==> config.mk <==
export PLATFORM = ihp-sg13g2
export DESIGN_NAME = fifo_wr_arbiter
export DESIGN_NICKNAME = d
export VERILOG_FILES = /design/src/rtl/fifo_arb_pkg.sv /design/src/rtl/fifo_wr_arbiter_rr_priority_pick.sv /design/src/rtl/fifo_wr_arbiter.sv
export SDC_FILE = /design/constraint.sdc
export NUM_CORES = 1
export LEC_CHECK = 0
export BUFFER_PORTS_ARGS = -buffer_cell sg13g2_buf_2
export CELL_PAD_IN_SITES_DETAIL_PLACEMENT = 0
export CELL_PAD_IN_SITES_GLOBAL_PLACEMENT = 1
export CORE_ASPECT_RATIO = 0.9
export CORE_MARGIN = 20
export CORE_UTILIZATION = 37
export DETAILED_ROUTE_END_ITERATION = 10
export PLACE_DENSITY = 0.91
export SYNTH_ARGS = -nofsm -noshare
export SYNTH_HDL_FRONTEND = slang
export SYNTH_SLANG_ARGS = --single-unit
==> constraint.sdc <==
create_clock -name i_clk -period 1.86 [get_ports i_clk]
set_clock_uncertainty 0.2 [all_clocks]
set_input_delay 0.186 -clock i_clk [delete_from_list [all_inputs] [get_ports i_clk]]
set_output_delay 0.186 -clock i_clk [all_outputs]
set_load 0.1 [all_outputs]
==> src/rtl/fifo_arb_pkg.sv <==
// Shared types and constants for the FIFO write-port arbiter family.
package fifo_arb_pkg;

   typedef enum logic {
      ST_IDLE  = 1'b0,
      ST_BURST = 1'b1
   } arb_state_e;

   // Width of the per-grant beat counter; bounds the legal maximum burst length.
   localparam int unsigned BURST_CNT_W = 32'd8;

   // Bits needed to hold a requester index; never narrower than one bit.
   function automatic int unsigned grant_id_width(input int unsigned num_req);
      if (num_req <= 32'd2) begin
         return 32'd1;
      end else begin
         return $clog2(num_req);
      end
   endfunction

endpackage

==> src/rtl/fifo_wr_arbiter_rr_priority_pick.sv <==
// Combinational round-robin pick: first set request bit at or after a start index,
// wrapping modulo the requester count.
module rr_priority_pick
   import fifo_arb_pkg::*;
#(
   parameter int unsigned p_NUM_REQ = 4,
   parameter int unsigned p_IDX_W   = grant_id_width(p_NUM_REQ)
) (
   input  logic [p_NUM_REQ-1:0] i_req,
   input  logic [p_IDX_W-1:0]   i_start,
   output logic                 o_found,
   output logic [p_IDX_W-1:0]   o_idx
);

   int                 sum_s;
   logic [p_IDX_W-1:0] cand_s;

   assign o_found = |i_req;

   // Walk offsets from farthest to nearest so the nearest set bit after i_start wins.
   always_comb begin
      o_idx  = '0;
      sum_s  = 32'sd0;
      cand_s = '0;
      for (int ofs = int'(p_NUM_REQ) - 32'sd1; ofs >= 32'sd0; ofs--) begin
         sum_s = int'(i_start) + ofs;
         if (sum_s >= int'(p_NUM_REQ)) begin
            sum_s = sum_s - int'(p_NUM_REQ);
         end else begin
            sum_s = sum_s;
         end
         cand_s = p_IDX_W'(sum_s);
         if (i_req[cand_s]) begin
            o_idx = cand_s;
         end else begin
            o_idx = o_idx;
         end
      end
   end

endmodule

==> src/rtl/fifo_wr_arbiter.sv <==
// Round-robin arbiter sharing one FIFO write port between several valid/ready/last
// producers. One producer owns the port per grant, for up to p_MAX_BURST beats or
// until its last beat; a stalled producer gives the port up immediately.
module fifo_wr_arbiter
   import fifo_arb_pkg::*;
#(
   parameter int unsigned p_NUM_REQ   = 4,
   parameter int unsigned p_WIDTH     = 8,
   parameter int unsigned p_MAX_BURST = 4
) (
   input  logic                                 i_clk,
   input  logic                                 i_rst_n,
   input  logic [p_NUM_REQ-1:0]                 i_req_valid,
   input  logic [p_NUM_REQ*p_WIDTH-1:0]         i_req_data,
   input  logic [p_NUM_REQ-1:0]                 i_req_last,
   output logic [p_NUM_REQ-1:0]                 o_req_ready,
   output logic                                 o_fifo_wr_en,
   output logic [p_WIDTH-1:0]                   o_fifo_wr_data,
   input  logic                                 i_fifo_full,
   output logic [grant_id_width(p_NUM_REQ)-1:0] o_grant_id,
   output logic                                 o_busy
);

   localparam int unsigned             GID_W   = grant_id_width(p_NUM_REQ);
   localparam logic [GID_W-1:0]        LAST_ID = GID_W'(p_NUM_REQ - 32'd1);
   localparam logic [BURST_CNT_W-1:0]  MAX_CNT = BURST_CNT_W'(p_MAX_BURST);

   arb_state_e               state_r, state_nxt_s;
   logic [GID_W-1:0]         grant_r, grant_nxt_s;
   logic [GID_W-1:0]         ptr_r, ptr_nxt_s;
   logic [BURST_CNT_W-1:0]   cnt_r, cnt_nxt_s, cnt_inc_s;

   logic                     pick_found_s;
   logic [GID_W-1:0]         pick_idx_s;

   logic                     g_valid_s;
   logic                     g_last_s;
   logic [p_WIDTH-1:0]       g_data_s;

   logic [p_NUM_REQ-1:0]     ready_s;
   logic                     wr_en_s;
   logic [p_WIDTH-1:0]       wr_data_s;

   rr_priority_pick #(
      .p_NUM_REQ (p_NUM_REQ),
      .p_IDX_W   (GID_W)
   ) u_pick (
      .i_req   (i_req_valid),
      .i_start (ptr_r),
      .o_found (pick_found_s),
      .o_idx   (pick_idx_s)
   );

   assign g_valid_s = i_req_valid[grant_r];
   assign g_last_s  = i_req_last[grant_r];
   assign g_data_s  = i_req_data[32'(grant_r) * p_WIDTH +: p_WIDTH];
   assign cnt_inc_s = cnt_r + BURST_CNT_W'(1);

   // Next-state, handshake and write-port decode; reset forces the port quiet.
   always_comb begin
      state_nxt_s = state_r;
      grant_nxt_s = grant_r;
      ptr_nxt_s   = ptr_r;
      cnt_nxt_s   = cnt_r;
      ready_s     = '0;
      wr_en_s     = 1'b0;
      wr_data_s   = '0;
      if (!i_rst_n) begin
         state_nxt_s = ST_IDLE;
      end else begin
         case (state_r)
            ST_IDLE: begin
               if (pick_found_s) begin
                  grant_nxt_s = pick_idx_s;
                  cnt_nxt_s   = '0;
                  state_nxt_s = ST_BURST;
               end else begin
                  state_nxt_s = ST_IDLE;
               end
            end
            ST_BURST: begin
               wr_data_s        = g_data_s;
               ready_s[grant_r] = !i_fifo_full;
               if (!g_valid_s) begin
                  // Producer stalled: hand the port on without writing.
                  state_nxt_s = ST_IDLE;
                  ptr_nxt_s   = (grant_r == LAST_ID) ? '0 : grant_r + GID_W'(1);
               end else if (!i_fifo_full) begin
                  wr_en_s   = 1'b1;
                  cnt_nxt_s = cnt_inc_s;
                  if (g_last_s || (cnt_inc_s == MAX_CNT)) begin
                     state_nxt_s = ST_IDLE;
                     ptr_nxt_s   = (grant_r == LAST_ID) ? '0 : grant_r + GID_W'(1);
                  end else begin
                     state_nxt_s = ST_BURST;
                  end
               end else begin
                  // FIFO full: keep the grant and wait.
                  state_nxt_s = ST_BURST;
               end
            end
            default: begin
               state_nxt_s = ST_IDLE;
            end
         endcase
      end
   end

   // State, grant, round-robin pointer and beat counter registers.
   always_ff @(posedge i_clk) begin
      if (!i_rst_n) begin
         state_r <= ST_IDLE;
         grant_r <= '0;
         ptr_r   <= '0;
         cnt_r   <= '0;
      end else begin
         state_r <= state_nxt_s;
         grant_r <= grant_nxt_s;
         ptr_r   <= ptr_nxt_s;
         cnt_r   <= cnt_nxt_s;
      end
   end

   assign o_req_ready    = ready_s;
   assign o_fifo_wr_en   = wr_en_s;
   assign o_fifo_wr_data = wr_data_s;
   assign o_grant_id     = grant_r;
   assign o_busy         = (state_r == ST_BURST);

endmodule
==> ihp-sg13g2_excerpts/config.mk <==
# Excerpt of ihp-sg13g2/config.mk
# A value set with ?= is a default, which the design's own settings replace.
export DONT_USE_CELLS += \
sg13g2_lgcp_1 \
sg13g2_sighold \
sg13g2_slgcp_1 \
sg13g2_dfrbp_2
export IO_PLACER_V ?= Metal2
export IO_PLACER_H ?= Metal3
export CORE_MARGIN ?= 17.5
export PLACE_DENSITY ?= 0.65
export MIN_ROUTING_LAYER    ?= Metal2
export MAX_ROUTING_LAYER    ?= Metal5
==> ihp-sg13g2_excerpts/tech.lef <==
# Excerpt of ihp-sg13g2/lef/sg13g2_tech.lef
LAYER Metal2
  TYPE ROUTING ;
  DIRECTION VERTICAL ;
  PITCH 0.48 ;
  WIDTH 0.20 ;
END Metal2
LAYER Metal3
  TYPE ROUTING ;
  DIRECTION HORIZONTAL ;
  PITCH 0.42 ;
  WIDTH 0.20 ;
END Metal3
LAYER Metal4
  TYPE ROUTING ;
  DIRECTION VERTICAL ;
  PITCH 0.48 ;
  WIDTH 0.20 ;
END Metal4
LAYER Metal5
  TYPE ROUTING ;
  DIRECTION HORIZONTAL ;
  PITCH 0.42 ;
  WIDTH 0.20 ;
END Metal5
# Excerpt of ihp-sg13g2/lef/sg13g2_stdcell.lef
SITE CoreSite
  CLASS CORE ;
  SIZE 0.48 BY 3.78 ;
END CoreSite
==> ihp-sg13g2_excerpts/setRC.tcl <==
# Excerpt of ihp-sg13g2/setRC.tcl
# Resistance in kohm and capacitance in pF, per um of wire. Final timing uses extracted values instead.
set_layer_rc -layer Metal2 -resistance 2.53519E-03 -capacitance 1.69121E-04
set_layer_rc -layer Metal3 -resistance 1.54329E-03 -capacitance 1.82832E-04
set_layer_rc -layer Metal4 -resistance 6.31424E-04 -capacitance 1.66454E-04
set_layer_rc -layer Metal5 -resistance 6.84051E-04 -capacitance 8.57431E-05
set_wire_rc -signal -resistance 2.07259E-03 -capacitance 1.73072E-04
set_wire_rc -clock -resistance 2.48603E-03 -capacitance 1.44812E-04
==> ihp-sg13g2_excerpts/cells.lib <==
/* An excerpt, not the whole library; the values are those that the flow read. Cells: for some kinds
   of gate, the type with the most instances after synthesis (run 1). It also covers part of the
   worst setup path after layout (run 1). Delay tables are given for some arcs of that path, cut to
   the rows and columns near its slews and loads. Of an arc's conditions, only those that set its
   delay on the path are kept. Other cells, attributes and tables are omitted. */
/* ihp-sg13g2/lib/sg13g2_stdcell_typ_1p20V_25C.lib */
library (sg13g2_stdcell_typ_1p20V_25C) {
  delay_model : table_lookup;
  capacitive_load_unit (1,pf);
  leakage_power_unit : "1pW";
  time_unit : "1ns";
  voltage_unit : "1V";
  nom_temperature : 25;
  nom_voltage : 1.2;
  operating_conditions (sg13g2_stdcell_typ_1p20V_25C) {
    process : 1;
    temperature : 25;
    voltage : 1.2;
  }
  lu_table_template (TIMING_DELAY_7x7ds1) {
    variable_1 : input_net_transition;
    variable_2 : total_output_net_capacitance;
  }
  cell (sg13g2_a21oi_1) {
    area : 9.072;
    cell_leakage_power : 114.477;
    pin (Y) {
      direction : "output";
      function : "!((A1*A2)+B1)";
      max_capacitance : 0.3;
    }
    pin (A1) {
      direction : "input";
      capacitance : 0.00301392;
    }
    pin (A2) {
      direction : "input";
      capacitance : 0.00304949;
    }
    pin (B1) {
      direction : "input";
      capacitance : 0.00287829;
    }
  }
  cell (sg13g2_buf_1) {
    area : 7.2576;
    pin (X) {
      direction : "output";
      function : "A";
      max_capacitance : 0.3;
      timing () {
        related_pin : "A";
        timing_sense : positive_unate;
        timing_type : combinational;
        cell_rise (TIMING_DELAY_7x7ds1) {
          index_1 ("0.0186, 0.0966, 0.174, 0.3294");
          index_2 ("0.0234, 0.039, 0.0648");
          values ( \
            "0.115315, 0.158891, 0.230819", \
            "0.149228, 0.192875, 0.26469", \
            "0.170779, 0.214343, 0.286279", \
            "0.202704, 0.246186, 0.317797" \
          );
        }
      }
    }
    pin (A) {
      direction : "input";
      capacitance : 0.00226339;
    }
  }
  cell (sg13g2_buf_2) {
    area : 9.072;
    pin (X) {
      direction : "output";
      function : "A";
      max_capacitance : 0.6;
      timing () {
        related_pin : "A";
        timing_sense : positive_unate;
        timing_type : combinational;
        cell_rise (TIMING_DELAY_7x7ds1) {
          index_1 ("0.0186, 0.0966");
          index_2 ("0.078, 0.1296, 0.216");
          values ( \
            "0.169967, 0.241918, 0.362315", \
            "0.20844, 0.280341, 0.400506" \
          );
        }
      }
    }
    pin (A) {
      direction : "input";
      capacitance : 0.00261926;
    }
  }
  cell (sg13g2_dfrbpq_1) {
    area : 48.9888;
    cell_leakage_power : 510.516;
    pin (Q) {
      direction : "output";
      function : "IQ";
      max_capacitance : 0.3;
    }
    pin (CLK) {
      direction : "input";
      capacitance : 0.00276968;
    }
    pin (D) {
      direction : "input";
      capacitance : 0.00141962;
    }
    pin (RESET_B) {
      direction : "input";
      capacitance : 0.00508666;
    }
    ff (IQ,IQN) {
      clear : "RESET_B'";
      clocked_on : "CLK";
      next_state : "D";
    }
  }
  cell (sg13g2_dfrbpq_2) {
    area : 50.8032;
    pin (Q) {
      direction : "output";
      function : "IQ";
      max_capacitance : 0.6;
      timing () {
        related_pin : "CLK";
        timing_sense : non_unate;
        timing_type : rising_edge;
        cell_rise (TIMING_DELAY_7x7ds1) {
          index_1 ("0.0186, 0.0966, 0.174");
          index_2 ("0.001, 0.0468");
          values ( \
            "0.167479, 0.239245", \
            "0.205028, 0.276785", \
            "0.230715, 0.302456" \
          );
        }
      }
    }
    pin (CLK) {
      direction : "input";
      capacitance : 0.00277906;
    }
    pin (D) {
      direction : "input";
      capacitance : 0.00142328;
    }
    pin (RESET_B) {
      direction : "input";
      capacitance : 0.00513072;
    }
    ff (IQ,IQN) {
      clear : "RESET_B'";
      clocked_on : "CLK";
      next_state : "D";
    }
  }
  cell (sg13g2_mux4_1) {
    area : 38.1024;
    cell_leakage_power : 464.975;
    pin (X) {
      direction : "output";
      function : "(A0*(!S0*!S1))+(A1*(S0*!S1))+(A2*(!S0*S1))+(A3*(S0*S1))";
      max_capacitance : 0.3;
      timing () {
        related_pin : "S1";
        timing_sense : positive_unate;
        timing_type : combinational;
        when : "(!A1 * A3 * S0)";
        cell_rise (TIMING_DELAY_7x7ds1) {
          index_1 ("0.0966, 0.174, 0.3294");
          index_2 ("0.001, 0.0234");
          values ( \
            "0.103251, 0.183296", \
            "0.123719, 0.20492", \
            "0.151927, 0.23645" \
          );
        }
      }
    }
    pin (A0) {
      direction : "input";
      capacitance : 0.0027824;
    }
    pin (A1) {
      direction : "input";
      capacitance : 0.00275974;
    }
    pin (A2) {
      direction : "input";
      capacitance : 0.00278105;
    }
    pin (A3) {
      direction : "input";
      capacitance : 0.00284281;
    }
    pin (S0) {
      direction : "input";
      capacitance : 0.00824878;
    }
    pin (S1) {
      direction : "input";
      capacitance : 0.00501805;
    }
  }
  cell (sg13g2_nand2_1) {
    area : 7.2576;
    cell_leakage_power : 81.2456;
    pin (Y) {
      direction : "output";
      function : "!(A*B)";
      max_capacitance : 0.3;
    }
    pin (A) {
      direction : "input";
      capacitance : 0.00288593;
    }
    pin (B) {
      direction : "input";
      capacitance : 0.00297812;
    }
  }
  cell (sg13g2_nor2b_1) {
    area : 9.072;
    cell_leakage_power : 130.258;
    pin (Y) {
      direction : "output";
      function : "!(A+!B_N)";
      max_capacitance : 0.3;
    }
    pin (A) {
      direction : "input";
      capacitance : 0.00292348;
    }
    pin (B_N) {
      direction : "input";
      capacitance : 0.00226593;
    }
  }
  cell (sg13g2_nor2b_2) {
    area : 12.7008;
    pin (Y) {
      direction : "output";
      function : "!(A+!B_N)";
      max_capacitance : 0.6;
      timing () {
        related_pin : "B_N";
        timing_sense : positive_unate;
        timing_type : combinational;
        cell_rise (TIMING_DELAY_7x7ds1) {
          index_1 ("0.0186, 0.0966");
          index_2 ("0.001, 0.0468, 0.078");
          values ( \
            "0.0785573, 0.213982, 0.30378", \
            "0.116584, 0.252127, 0.34221" \
          );
        }
      }
    }
    pin (A) {
      direction : "input";
      capacitance : 0.00567165;
    }
    pin (B_N) {
      direction : "input";
      capacitance : 0.00268047;
    }
  }
}
### After elaboration in Yosys (flattened, before gate mapping)

Index checks and enable logic that the tools add are counted.

| cells by class | value |
|---|---|
| $add $sub $neg | 9 |
| $lt $le $gt $ge | 10 |
| equal/unequal tests | 7 |
| shift operators | 1 |
| mux-type cells | 43 |
| bitwise gates (word level) | 2 |
| reduce and logical (&&, ||, !) cells | 7 |

Operators with widths:

| cell | count |
|---|---|
| 2-to-1 mux 8 bit | 5 |
| indexed part select 32 x 6 -> 8 bit | 1 |
| 2-to-1 mux 2 bit | 12 |
| case mux 8 bit (2 select lines) | 1 |
| < comparator 2 x 3 -> 1 bit (second input constant) | 5 |
| 2-to-1 mux 1 bit | 15 |
| binary-select mux 1 bit (select 2 bit) | 6 |
| >= comparator 3 bit (second input constant) | 3 |
| adder 8 x 1 -> 8 bit (second input constant) | 1 |
| == test 8 x 3 -> 1 bit (second input constant) | 1 |
| 2-to-1 mux 4 bit | 2 |
| subtractor 2 x 1 -> 2 bit (second input constant) | 4 |
| adder 2 x 2 -> 3 bit (second input constant) | 2 |
| inequality test 2 bit (second input constant) | 3 |
| AND reduction 3 bit | 2 |
| AND 4 bit | 1 |
| inequality test 2 x 1 -> 1 bit (second input constant) | 2 |
| OR reduction 4 bit | 1 |
| adder 2 x 1 -> 3 bit (second input constant) | 1 |
| >= comparator 2 x 3 -> 1 bit (second input constant) | 1 |
| adder 2 x 1 -> 2 bit (second input constant) | 1 |
| demux 1 bit (select 2 bit) | 1 |
| == test 2 bit (second input constant) | 1 |
| >= comparator 2 x 1 -> 1 bit (second input constant) | 1 |
| other kinds (6) | 6 |

| storage, ports and cells | value |
|---|---|
| bits in registers | 13 |
| bits of input ports | 43 |
| output and inout bits | 16 |
| word-level logic and storage cells | 83 |

### Longest topological paths before layout

Gate-level depths: netlist (run 1).

| depth | value |
|---|---|
| word-level depth | 9 |
| depth in mapped cells | 7 |

### By module

Synthesis (run 1) repeated with hierarchy kept, for this count alone.

| second synthesis, totals | value |
|---|---|
| cell total of the unflattened synthesis | 124 |
| area, all modules | 2008.5 um^2 |

By module, submodules not included:

| module | times used | cells an instance | area an instance (um^2) |
|---|---|---|---|
| fifo_wr_arbiter | 1 | 111 | 1874.2 |
| rr_priority_pick | 1 | 13 | 134.3 |

### Worst setup path before layout (run 1)

OpenSTA, ideal clock, no wires.

| timing | value |
|---|---|
| path kind | register to output |
| from | reg state_r, in the netlist o_busy |
| to | out o_req_ready[1] |
| arrival time | 2.085 ns |
| path slack | -0.611 ns |
| stages on the path, launching flop included | 4 |
| path buffers | 1 |
| cells stage by stage | dfrbpq_1 -> nand2_1 -> buf_1 -> nor4_1 |

| between the ends | value |
|---|---|
| word-level cells in the longest chain between the ends | 2 |

Ends and longest elaborated chain:

| element | line | text |
|---|---|---|
| start: declaration | fifo_wr_arbiter.sv:28 | `arb_state_e state_r, state_nxt_s;` |
| start signal: assignment | fifo_wr_arbiter.sv:117 | `state_r <= state_nxt_s;` |
| 2-to-1 mux 4 bit | fifo_wr_arbiter.sv:71 | `case (state_r)` |
| 2-to-1 mux 4 bit | fifo_wr_arbiter.sv:68 | `if (!i_rst_n) begin` |
| end: declaration | fifo_wr_arbiter.sv:16 | `output logic [p_NUM_REQ-1:0] o_req_ready,` |

Every way passes these cells.

### Final worst setup path (run 1)

| timing | value |
|---|---|
| from | reg grant_r[1], in the netlist o_grant_id[1] |
| to | out o_fifo_wr_data[3] |

| between the ends | value |
|---|---|
| word-level cells in the longest chain between the ends | 3 |

Ends and longest elaborated chain:

| element | line | text |
|---|---|---|
| start: declaration | fifo_wr_arbiter.sv:29 | `logic [GID_W-1:0] grant_r, grant_nxt_s;` |
| start signal: assignment | fifo_wr_arbiter.sv:118 | `grant_r <= grant_nxt_s;` |
| indexed part select 32 x 6 -> 8 bit | fifo_wr_arbiter.sv:56 | `assign g_data_s = i_req_data[32'(grant_r) * p_WIDTH +: p_WIDTH];` |
| 2-to-1 mux 8 bit | fifo_wr_arbiter.sv:71 |  |
| 2-to-1 mux 8 bit | fifo_wr_arbiter.sv:68 |  |
| end: declaration | fifo_wr_arbiter.sv:18 | `output logic [p_WIDTH-1:0] o_fifo_wr_data,` |

Every way passes these cells.

### The excerpt's cells in the synthesized netlist (run 1)

Cells by type:

| library cell | count | area (um^2) |
|---|---|---|
| dfrbpq_1 | 13 | 636.9 |
| a21oi_1 | 13 | 117.9 |
| nor2b_1 | 11 | 99.8 |
| nand2_1 | 10 | 72.6 |
| mux4_1 | 9 | 342.9 |
| buf_1 | 3 | 21.8 |
| buf_2 | 2 | 18.1 |
| other types (21) | 66 | 722.1 |
| total | 127 | 2032.1 |

### Cell delays on the worst setup path of the routed design (run 1)

Loads are pin plus wire capacitance. Wire resistance can move a delay away from a plain table lookup.

| launch | value |
|---|---|
| path kind | register to output |
| launch clock arrival | 0.1757 ns |

Arcs:

| library cell | arc | edges | input wire delay (ns) | input slew (ns) | fanout | load capacitance (pF) | arc delay (ns) | output arrival (ns) |
|---|---|---|---|---|---|---|---|---|
| dfrbpq_2 | CLK -> Q | rise -> rise | 0.0000 | 0.0490 | 5 | 0.0367 | 0.2378 | 0.4135 |
| buf_1 | A -> X | rise -> rise | 0.0004 | 0.0848 | 8 | 0.0464 | 0.2081 | 0.6220 |
| buf_1 | A -> X | rise -> rise | 0.0001 | 0.1938 | 7 | 0.0457 | 0.2367 | 0.8587 |
| mux4_1 | S1 -> X | rise -> rise | 0.0007 | 0.1914 | 1 | 0.0068 | 0.1479 | 1.0073 |
| nor2b_2 | B_N -> Y | rise -> rise | 0.0001 | 0.0501 | 1 | 0.0041 | 0.1031 | 1.1105 |
| buf_2 | A -> X | rise -> rise | 0.0000 | 0.0537 | 1 | 0.1064 | 0.2248 | 1.3354 |

| end of the path | value |
|---|---|
| arrival time | 1.3383 ns |
| data required time | 1.4740 ns |
| path slack | 0.1357 ns |

==> summary.md, run 1 <==
| Metric | Value |
|---|---|
| Root buf cell | `buf_4` |
| CP Max Fanout | `8` |
| Clk sinks | `13` |
| CP startpoint | `o_grant_id[1]` |
| DR iter-0 viols | `a little over 60` |
| Post-DRT Antenna Nets | `0` |
| Hold_buf cts | `0` |
| Relative max-transition margin | `88.3%` |
| GRT Util Overall | `between 5 and 6%` |
| Antenna violations before repair | `0` |
| Vias per cell | `approximately 6` |
| Core area | `around 5000 µm²` |
| Post-detail-place hpwl | `4700 µm` |
| Num CTS Buffers | `3` |
| Hold Crit Class | `in2reg` |
| Final count of hold timing violations | `0` |
| Cell area after synthesis | `a little over 2000 µm²` |
| Clock Latency Late Sink | `about 0.18 ns` |
| Max IR drop VDD | `2.25 mV` |
| Synthesis-stage register bit count | `13` |
| RD Place Congestion | `approximately 0.54` |
| Clock buffer depth | `2` |
| Sequential element share of the synthesized area | `between 30% and 40%` |
| H-tree depth | `1` |
| Die area | `between 10000 and 15000 µm²` |
| CTS resizes | `0` |
| Worst Setup Start Kind | `register` |
| Worst reg2reg endpoint | `cnt_r[7]` |
| Number of global-route vias before repair | `1176` |
| Top cells by count, synth | `a21oi_1 (13), dfrbpq_1 (13), nor2b_1 (11), nand2_1 (10)` |
| Drt total wl | `between 5000 and 6000 µm` |
| Fin crit share | `between 90% and 100%` |
| Req. time, crit path | `between 1 and 1.5 ns` |
| # fillers | `approximately 290` |
| Share of layout cells above drive strength 1 | `38.5%` |
| Number of setup violations in the final report | `0` |
| Synth warn | `1` |
| I/O pins | `59` |
| Synth Area per Inst | `16.0 µm²` |
| Hold depth | `2` |
| DR pass1 iterations | `4` |
| Post-Syn Instances | `127` |
| Total gr overflow | `0` |
| Leading post-synthesis cells by cell area | `dfrbpq_1 (31%), mux4_1 (17%), a21oi_1 (5.8%)` |
| Post-DR wirelength/cell | `between 20 and 30 µm` |
| Residual DRC | `0` |
| R2R Setup Slk | `about 0.32 ns` |
| Post-Place Cells | `roughly 200` |
| Final net count | `around 240` |
| Critical path data arrival time | `1.34 ns` |
| Run status | `finished, final reports clean` |
| Crit. End Element | `output pin` |
| Top_reg_cell synth | `dfrbpq_1` |
| Final setup TNS | `0 ns` |
| Max Cap Violations | `0` |
| Detailed-route via count | `approximately 1.2k` |
| Ant. Diodes | `0` |
| Maximum clock frequency | `580 MHz` |
| R2R cell count | `6` |
| Die W | `118 µm` |
| Die Y-Extent | `approximately 110 µm` |
| CTS tree | `done` |
| Area share of the largest cell type after synthesis | `around a third` |
| Slew Viols, Final | `0` |
| Final Non-Filler Cells | `200` |
| Min-delay src | `i_rst_n` |
| Hold EP | `o_busy` |
| First-pass GRT wire length | `~8400 µm` |
| Largest area contributor in the netlist | `dfrbpq_1` |
| RSZ-0062 raised after global routing | `no` |
| Tap cell count | `0` |
| CTS clk-pin slew, worst paths | `~0.050 ns` |
| Synth unique cells | `28` |
| Area grow syn2layout | `33.2%` |
| Largest net degree at the start of global routing | `9` |
| FF-to-FF Start | `o_grant_id[0]` |
| Rows | `17` |
| Lkg Pwr | `around 0.16 µW` |
| Fin crit period | `1.72 ns` |
| Crit path kind | `reg2out` |
| Setup Buffers After CTS | `0` |
| Worst-margin pin slew | `roughly 0.29 ns` |
| Max-fanout violation count | `0` |
| Pwr dens | `283 nW/µm²` |
| Number of I/O port buffers | `between 50 and 60` |
| Initial Util | `40.7%` |
registers in the layout, summed over array words and instances, names as in the netlist:
name	count
cnt_r	8
o_grant_id	2
ptr_r	2
o_busy	1
final cells by class:
type	count	area, µm²	share of cell area (%)
Clock buffer	3	43.5	1.61
Tie cell	13	94.3	3.49
Inverter	6	32.7	1.21
Sequential cell	13	640	23.7
Timing Repair Buffer	64	572	21.1
Multi-Input combinational cell	100	1320	48.7
Clock inverter	1	5.44	0.201
metrics by stage:
stage | area (µm²) | utilization, % | hold WS (ns) | total power [µW] | setup slack, ns
3_5_place_dp | 2660 | 53.2 | 0.100 | 647 | 0.273
6_report | 2710 | 54.2 | 0.0117 | 766 | 0.136
5_1_grt | 2710 | 54.2 | 0.0149 | 795 | 0.0391
4_1_cts | 2710 | 54.1 | 0.0105 | 769 | 0.0645
3_3_place_gp | 2660 | 53.2 | 0.0981 | 642 | 0.316
2_1_floorplan | 2200 | - | 0.0725 | 590 | 0.00549
how the worst max path moves through the flow:
| stage | end | slack (ns) | depth (start not counted) |
|---|---|---|---|
| floorplan | o_req_ready[1] | 0.005 | 3 |
| global placement | o_fifo_wr_data[5] | 0.32 | 4 |
| detailed placement | o_fifo_wr_data[3] | 0.27 | 4 |
| CTS | o_fifo_wr_data[3] | 0.06 | 4 |
| global route | o_fifo_wr_data[3] | 0.04 | 5 |
| finish | o_fifo_wr_data[3] | 0.14 | 5 |
layout by cell type (no fill, tap or decap), types with 5 or more instances in the layout:
cell      count
tiehi        13
nor2b_2       8
mux4_1        9
inv_1         7
dfrbpq_1     11
buf_2        59
a21oi_1      13
nand2_1      10
and2_1        7
buf_1         5
o21ai_1       6
xor2_1        5
nor2_1        9
worst max-delay path: stages (launching register included):
cell      delay (ns)
dfrbpq_2        0.24
buf_1           0.21
buf_1           0.24
mux4_1          0.15
nor2b_2         0.10
buf_2           0.22
cells by family (layout without fill, tap and decap cells):
| kind of cell | count (synthesis) | count (layout) | synth area share (%) |
|---|---|---|---|
| simple gates | 62 | 62 | 28.1 |
| compound gates | 20 | 20 | 9.20 |
| mux | 13 | 13 | 20.4 |
| flops | 13 | 13 | 31.3 |
| buf+inv | 13 | 74 | 6.96 |
| xor+xnor | 5 | 5 | 3.57 |
| other cells | 1 | 13 | 0.357 |
routing by layer:
metal   vias to the layer above  share of wire [%]  track usage [%]  wire length, µm
Metal1                      613                  -                -                -
Metal2                      556                 62             17.1             3400
Metal3                       28                 35             7.35             1890
Metal4                        2                3.3            0.436              183
Metal5                        -              0.055                0                3
report_power, final:
part           switching [µW]  internal, µW
Combinational             133           108
Sequential               11.6           391
Clock                    61.3          61.2
Power figures use the tool's default switching activity.
==> run 2, diff against run 1 <==
--- a/config.mk
+++ b/config.mk
@@ -12,7 +12,7 @@
 export CORE_MARGIN = 20
 export CORE_UTILIZATION = 37
 export DETAILED_ROUTE_END_ITERATION = 10
-export PLACE_DENSITY = 0.91
+export PLACE_DENSITY_LB_ADDON = 0.2
 export SYNTH_ARGS = -nofsm -noshare
 export SYNTH_HDL_FRONTEND = slang
 export SYNTH_SLANG_ARGS = --single-unit
==> summary.md, run 2 (synthesis gave the netlist of run 1 again) <==
| Metric | Value |
|---|---|
| Run status | `finished, final reports clean` |
| Core area | `around 5000 µm²` |
| Die area | `13000 µm²` |
| Rows | `17` |
| Sw frac | `about a quarter` |
| Worst path max stage delay | `about 0.27 ns` |
| DR iter-0 viols | `a little over 40` |
| Tap cell count | `0` |
| Vias per cell | `approximately 5.5` |
| CTS tree | `done` |
| Routed Metal4 length | `about 9 µm` |
| Num CTS Buffers | `3` |
| Share of layout cells above drive strength 1 | `38.3%` |
| Root buf cell | `buf_4` |
| Critical path data arrival time | `around 1.3 ns` |
| RSZ-0062 raised after global routing | `no` |
| Hold_buf cts | `0` |
| Number of setup violations in the final report | `0` |
| Drt total wl | `between 5000 and 6000 µm` |
| Slowest CP cell | `mux4_1` |
| Crit. End Element | `output pin` |
| Area grow syn2layout | `35.4%` |
| Die W | `118 µm` |
| Max Cap Violations | `0` |
| Largest net degree at the start of global routing | `9` |
| GRT Util Overall | `about 5.4%` |
| Final net count | `between 200 and 250` |
| Clock buffer depth | `2` |
| Final setup TNS | `0 ns` |
| # fillers | `294` |
| First-pass GRT wire length | `~7800 µm` |
| Req. time, crit path | `~1.5 ns` |
| Psw | `205 µW` |
| Final count of hold timing violations | `0` |
| Max-fanout violation count | `0` |
| Worst Setup Start Kind | `register` |
| Post-detail-place hpwl | `about 4500 µm` |
| Detailed-route via count | `1109` |
| Final core area utilization | `approximately 55%` |
| Flop pwr share | `a little over half` |
| Footprint of the multi-input gates | `between 1000 and 1500 µm²` |
| Clk sinks | `13` |
| Post-DR wirelength/cell | `between 20 and 30 µm` |
| Metal2 Routed Length | `between 3000 and 4000 µm` |
| Relative max-transition margin | `about nine tenths` |
| CTS resizes | `0` |
| Setup WS pre-CTS | `0.397 ns` |
| Number of I/O port buffers | `58` |
| H-tree depth | `1` |
| Hold Crit Class | `in2reg` |
| Total gr overflow | `0` |
| Clock Latency Late Sink | `0.18 ns` |
| Worst-margin pin slew | `approximately 0.24 ns` |
| I/O pins | `59` |
| Metal3 wire len | `1970 µm` |
| DR pass1 iterations | `4` |
| Biggest register | `cnt_r` |
| Maximum clock frequency | `~600 MHz` |
| Die Y-Extent | `~110 µm` |
| Fin crit share | `~89%` |
| RD Place Congestion | `0.550` |
| Max reg flops | `8` |
| CTS clk-pin slew, worst paths | `approximately 0.050 ns` |
| Post-DRT Antenna Nets | `0` |
| Crit path kind | `reg2out` |
| Slew Viols, Final | `0` |
| Chain of cells forming the critical path | `mux4_1 -> and3_2 -> buf_1 -> and2_1 -> buf_16` |
| Int Pwr | `563 µW` |
| Max IR drop VDD | `between 3 and 4 mV` |
| Worst Setup Slack, final | `0.201 ns` |
| Most frequent cells in the layout | `buf_2 (58), a21oi_1 (13), tiehi (13)` |
| Leading cell type in the layout, fill and taps excluded | `buf_2` |
| Ant. Diodes | `0` |
| Antenna violations before repair | `0` |
| Residual DRC | `0` |
| Setup Buffers After CTS | `0` |
| CP Max Fanout | `7` |
| Lkg Pwr | `approximately 0.15 µW` |
| Initial Util | `about two fifths` |
| Max Used Layer | `Metal4` |
| Clock network fraction of design power | `approximately 16%` |
| Logic pwr share | `a little under a third` |
| Pwr dens | `279 nW/µm²` |
| Sequential Area | `between 600 and 700 µm²` |
| Number of global-route vias before repair | `1138` |
| Fin crit period | `~1.7 ns` |
-- run 2: per-layer routing --
metal   vias to the layer above  track usage (%)
Metal1                      614                -
Metal2                      489             14.9
Metal3                        6             7.52
Metal4                        0                0
Metal5                        -                0
-- run 2: stage by stage --
stage	cells	cell area, µm²	power (µW)	hold WS (ns)
after floorplan	139	2200	590	0.0725
after global placement	197	2700	645	0.110
after detailed placement	197	2700	649	0.107
after CTS	201	2750	771	0.0252
after global routing	201	2750	798	0.0203
final	201	2750	767	0.0270
-- run 2: final cells by class --
type / count / share of cell area, %
clock buffer: 3 / 1.58
clock inverter: 1 / 0.198
inverter: 6 / 1.19
multi-input combinational: 100 / 48.0
sequential: 13 / 23.3
tie: 13 / 3.43
timing repair buffer: 65 / 22.4
-- run 2: power groups by stage --
stage          clock, µW  combinational (µW)  sequential, µW
2_1_floorplan          0                 168             422
3_3_place_gp           0                 236             408
3_5_place_dp           0                 241             409
4_1_cts              127                 241             403
5_1_grt              138                 256             404
6_report             123                 241             403
-- run 2: path summary, 6_finish.rpt --
| check | to | slack, ns | startpoint | cells after the start |
|---|---|---|---|---|
| setup / recovery | o_fifo_wr_en | 0.20 | o_grant_id[1] | 5 |
| hold / removal | o_busy | 0.03 | i_rst_n | 2 |
| setup reg to reg | o_busy | 0.37 | o_grant_id[1] | 6 |
| hold reg to reg | cnt_r[6] | 0.11 | cnt_r[6] | 1 |
-- run 2: worst max-delay path: cells and delay by family (launching register included) --
kind                   cells  cell delay, ns
multiplexers               1            0.27
buffers and inverters      2            0.24
AND/OR/NAND/NOR            2            0.35
flip-flops                 1            0.24
==> run 3, diff against run 2 <==
--- a/config.mk
+++ b/config.mk
@@ -12,7 +12,7 @@
 export CORE_MARGIN = 20
 export CORE_UTILIZATION = 37
 export DETAILED_ROUTE_END_ITERATION = 10
-export PLACE_DENSITY_LB_ADDON = 0.2
+export PLACE_DENSITY = 0.81
 export SYNTH_ARGS = -nofsm -noshare
 export SYNTH_HDL_FRONTEND = slang
 export SYNTH_SLANG_ARGS = --single-unit
==> summary.md, run 3 (synthesis gave the netlist of run 1 again) <==
| Metric | Value |
|---|---|
| Post-Place Cells | `about 200` |
| Num CTS Buffers | `3` |
| CTS resizes | `0` |
| Run status | `finished, final reports clean` |
| Number of setup violations in the final report | `0` |
| Slew Viols, Final | `0` |
| Clock Latency Late Sink | `0.18 ns` |
| Req. time, crit path | `1.47 ns` |
| Worst Setup Start Kind | `register` |
| Flop pwr share | `a little over half` |
| Crit path kind | `reg2out` |
| Fin crit share | `about 94%` |
| Residual DRC | `0` |
| Maximum clock frequency | `575 MHz` |
| Pwr dens | `roughly 280 nW/µm²` |
| Core area | `about 5000 µm²` |
| Final net count | `245` |
| Post-detail-place hpwl | `about 4500 µm` |
| Setup Buffers After CTS | `0` |
| First-pass GRT wire length | `8300 µm` |
| Post-DRT Antenna Nets | `0` |
| H-tree depth | `1` |
| DR pass1 iterations | `4` |
| Max-fanout violation count | `0` |
| R2R Setup Slk | `just over 0.4 ns` |
| RSZ-0062 raised after global routing | `no` |
| Worst path max stage delay | `roughly 0.31 ns` |
| Hold_buf cts | `0` |
| Number of global-route vias before repair | `around 1.2k` |
| Clock buffer depth | `2` |
| Final setup TNS | `0 ns` |
| Hold EP | `o_busy` |
| Leading cell type in the layout, fill and taps excluded | `buf_2` |
| Logic pwr share | `a little under a third` |
| Min-delay src | `i_rst_n` |
| DR iter-0 viols | `about 80` |
| Detailed-route via count | `about 1.1k` |
| Lkg Pwr | `approximately 0.16 µW` |
| Max IR drop VDD | `approximately 1.7 mV` |
| CTS clk-pin slew, worst paths | `around 0.05 ns` |
| Ant. Diodes | `0` |
| Area grow syn2layout | `33.5%` |
| Die area | `~13000 µm²` |
| Largest net degree at the start of global routing | `9` |
| Worst reg2reg endpoint | `cnt_r[4]` |
| Slowest CP cell | `mux4_1` |
| Crit. End Element | `output pin` |
| Worst-margin pin slew | `~0.30 ns` |
| CTS tree | `done` |
| Max reg flops | `8` |
| Post-DR wirelength/cell | `~26 µm` |
| Drt total wl | `5250 µm` |
| R2R cell count | `6` |
| Biggest register | `cnt_r` |
| Antenna violations before repair | `0` |
| Final count of hold timing violations | `0` |
| Psw | `207 µW` |
| Tap cell count | `0` |
| GRT Util Overall | `under 10%` |
| Initial Util | `between 40% and 50%` |
| Rows | `17` |
| Critical path data arrival time | `roughly 1.4 ns` |
| I/O pins | `between 50 and 60` |
| Die Y-Extent | `110 µm` |
| Clk sinks | `13` |
| Final Non-Filler Cells | `approximately 200` |
| Worst Hold Slack | `0.00874 ns` |
| Fin crit period | `1.74 ns` |
| Sw frac | `about 27%` |
| Clock network fraction of design power | `approximately 17%` |
| RD Place Congestion | `between 0.4 and 0.5` |
| # fillers | `between 200 and 300` |
| FF-to-FF Start | `o_grant_id[1]` |
| Max Cap Violations | `0` |
| Int Pwr | `roughly 560 µW` |
| Hold depth | `2` |
| Hold Crit Class | `in2reg` |
| Vias per cell | `about 5.6` |
| Most frequent cells in the layout | `buf_2 (58), a21oi_1 (13), tiehi (13)` |
| Die W | `between 100 and 150 µm` |
| Total gr overflow | `0` |
| Relative max-transition margin | `approximately 88%` |
| CP Max Fanout | `7` |
| Share of layout cells above drive strength 1 | `between 30% and 40%` |
| Chain of cells forming the critical path | `buf_1 -> mux4_1 -> nor2b_2 -> buf_2` |
| Number of I/O port buffers | `58` |
| Root buf cell | `buf_4` |
## run 3: worst max-delay path: cells and delay by family, from the launching register on
kind                   cells  cell delay, ns
muxes                      1            0.31
DFF                        1            0.27
and+or+nand+nor            1            0.09
buffers and inverters      2            0.50
## run 3: layer usage
metal / vias up / global-route usage (%) / wire length (µm)
Metal5: - / 0 / 0
Metal4: 0 / 0 / 42
Metal3: 16 / 7.02 / 1740
Metal2: 498 / 17.0 / 3470
Metal1: 615 / - / -
## run 3: worst max path at each step
stage,start,endpoint,slack [ns],cells past startpoint
6_report,o_grant_id[0],o_fifo_wr_data[1],0.12,4
5_1_grt,o_grant_id[0],o_fifo_wr_data[5],0.04,4
4_1_cts,o_grant_id[0],o_fifo_wr_data[5],0.1,4
3_5_place_dp,o_grant_id[0],o_fifo_wr_data[5],0.31,4
3_3_place_gp,o_grant_id[0],o_fifo_wr_data[6],0.35,4
2_1_floorplan,o_grant_id[0],o_req_ready[1],0.005,3
## run 3: power groups by stage
stage	Sequential, µW	Clock (µW)	Combinational [µW]
5_1_grt	403	137	256
3_3_place_gp	407	0	237
6_report	402	127	239
3_5_place_dp	408	0	239
2_1_floorplan	422	0	168
4_1_cts	402	131	240
## run 3: cell type report
class	instances	area [µm²]	area share [%]
Multi-Input combinational cell	100	1320	48.6
Timing Repair Buffer	65	577	21.3
Sequential cell	13	640	23.6
Tie cell	13	94.3	3.48
Inverter	6	32.7	1.20
Clock buffer	3	43.5	1.61
Clock inverter	1	5.44	0.201
## run 3: stage by stage
step                      util (%)  area [µm²]  worst slack (ns)  power (µW)
after floorplan                  -        2200           0.00549         590
after global placement        53.3        2660             0.345         644
after detailed placement      53.3        2660             0.309         647
after CTS                     54.3        2710            0.0976         773
after global routing          54.3        2710            0.0397         796
final                         54.3        2710             0.121         768
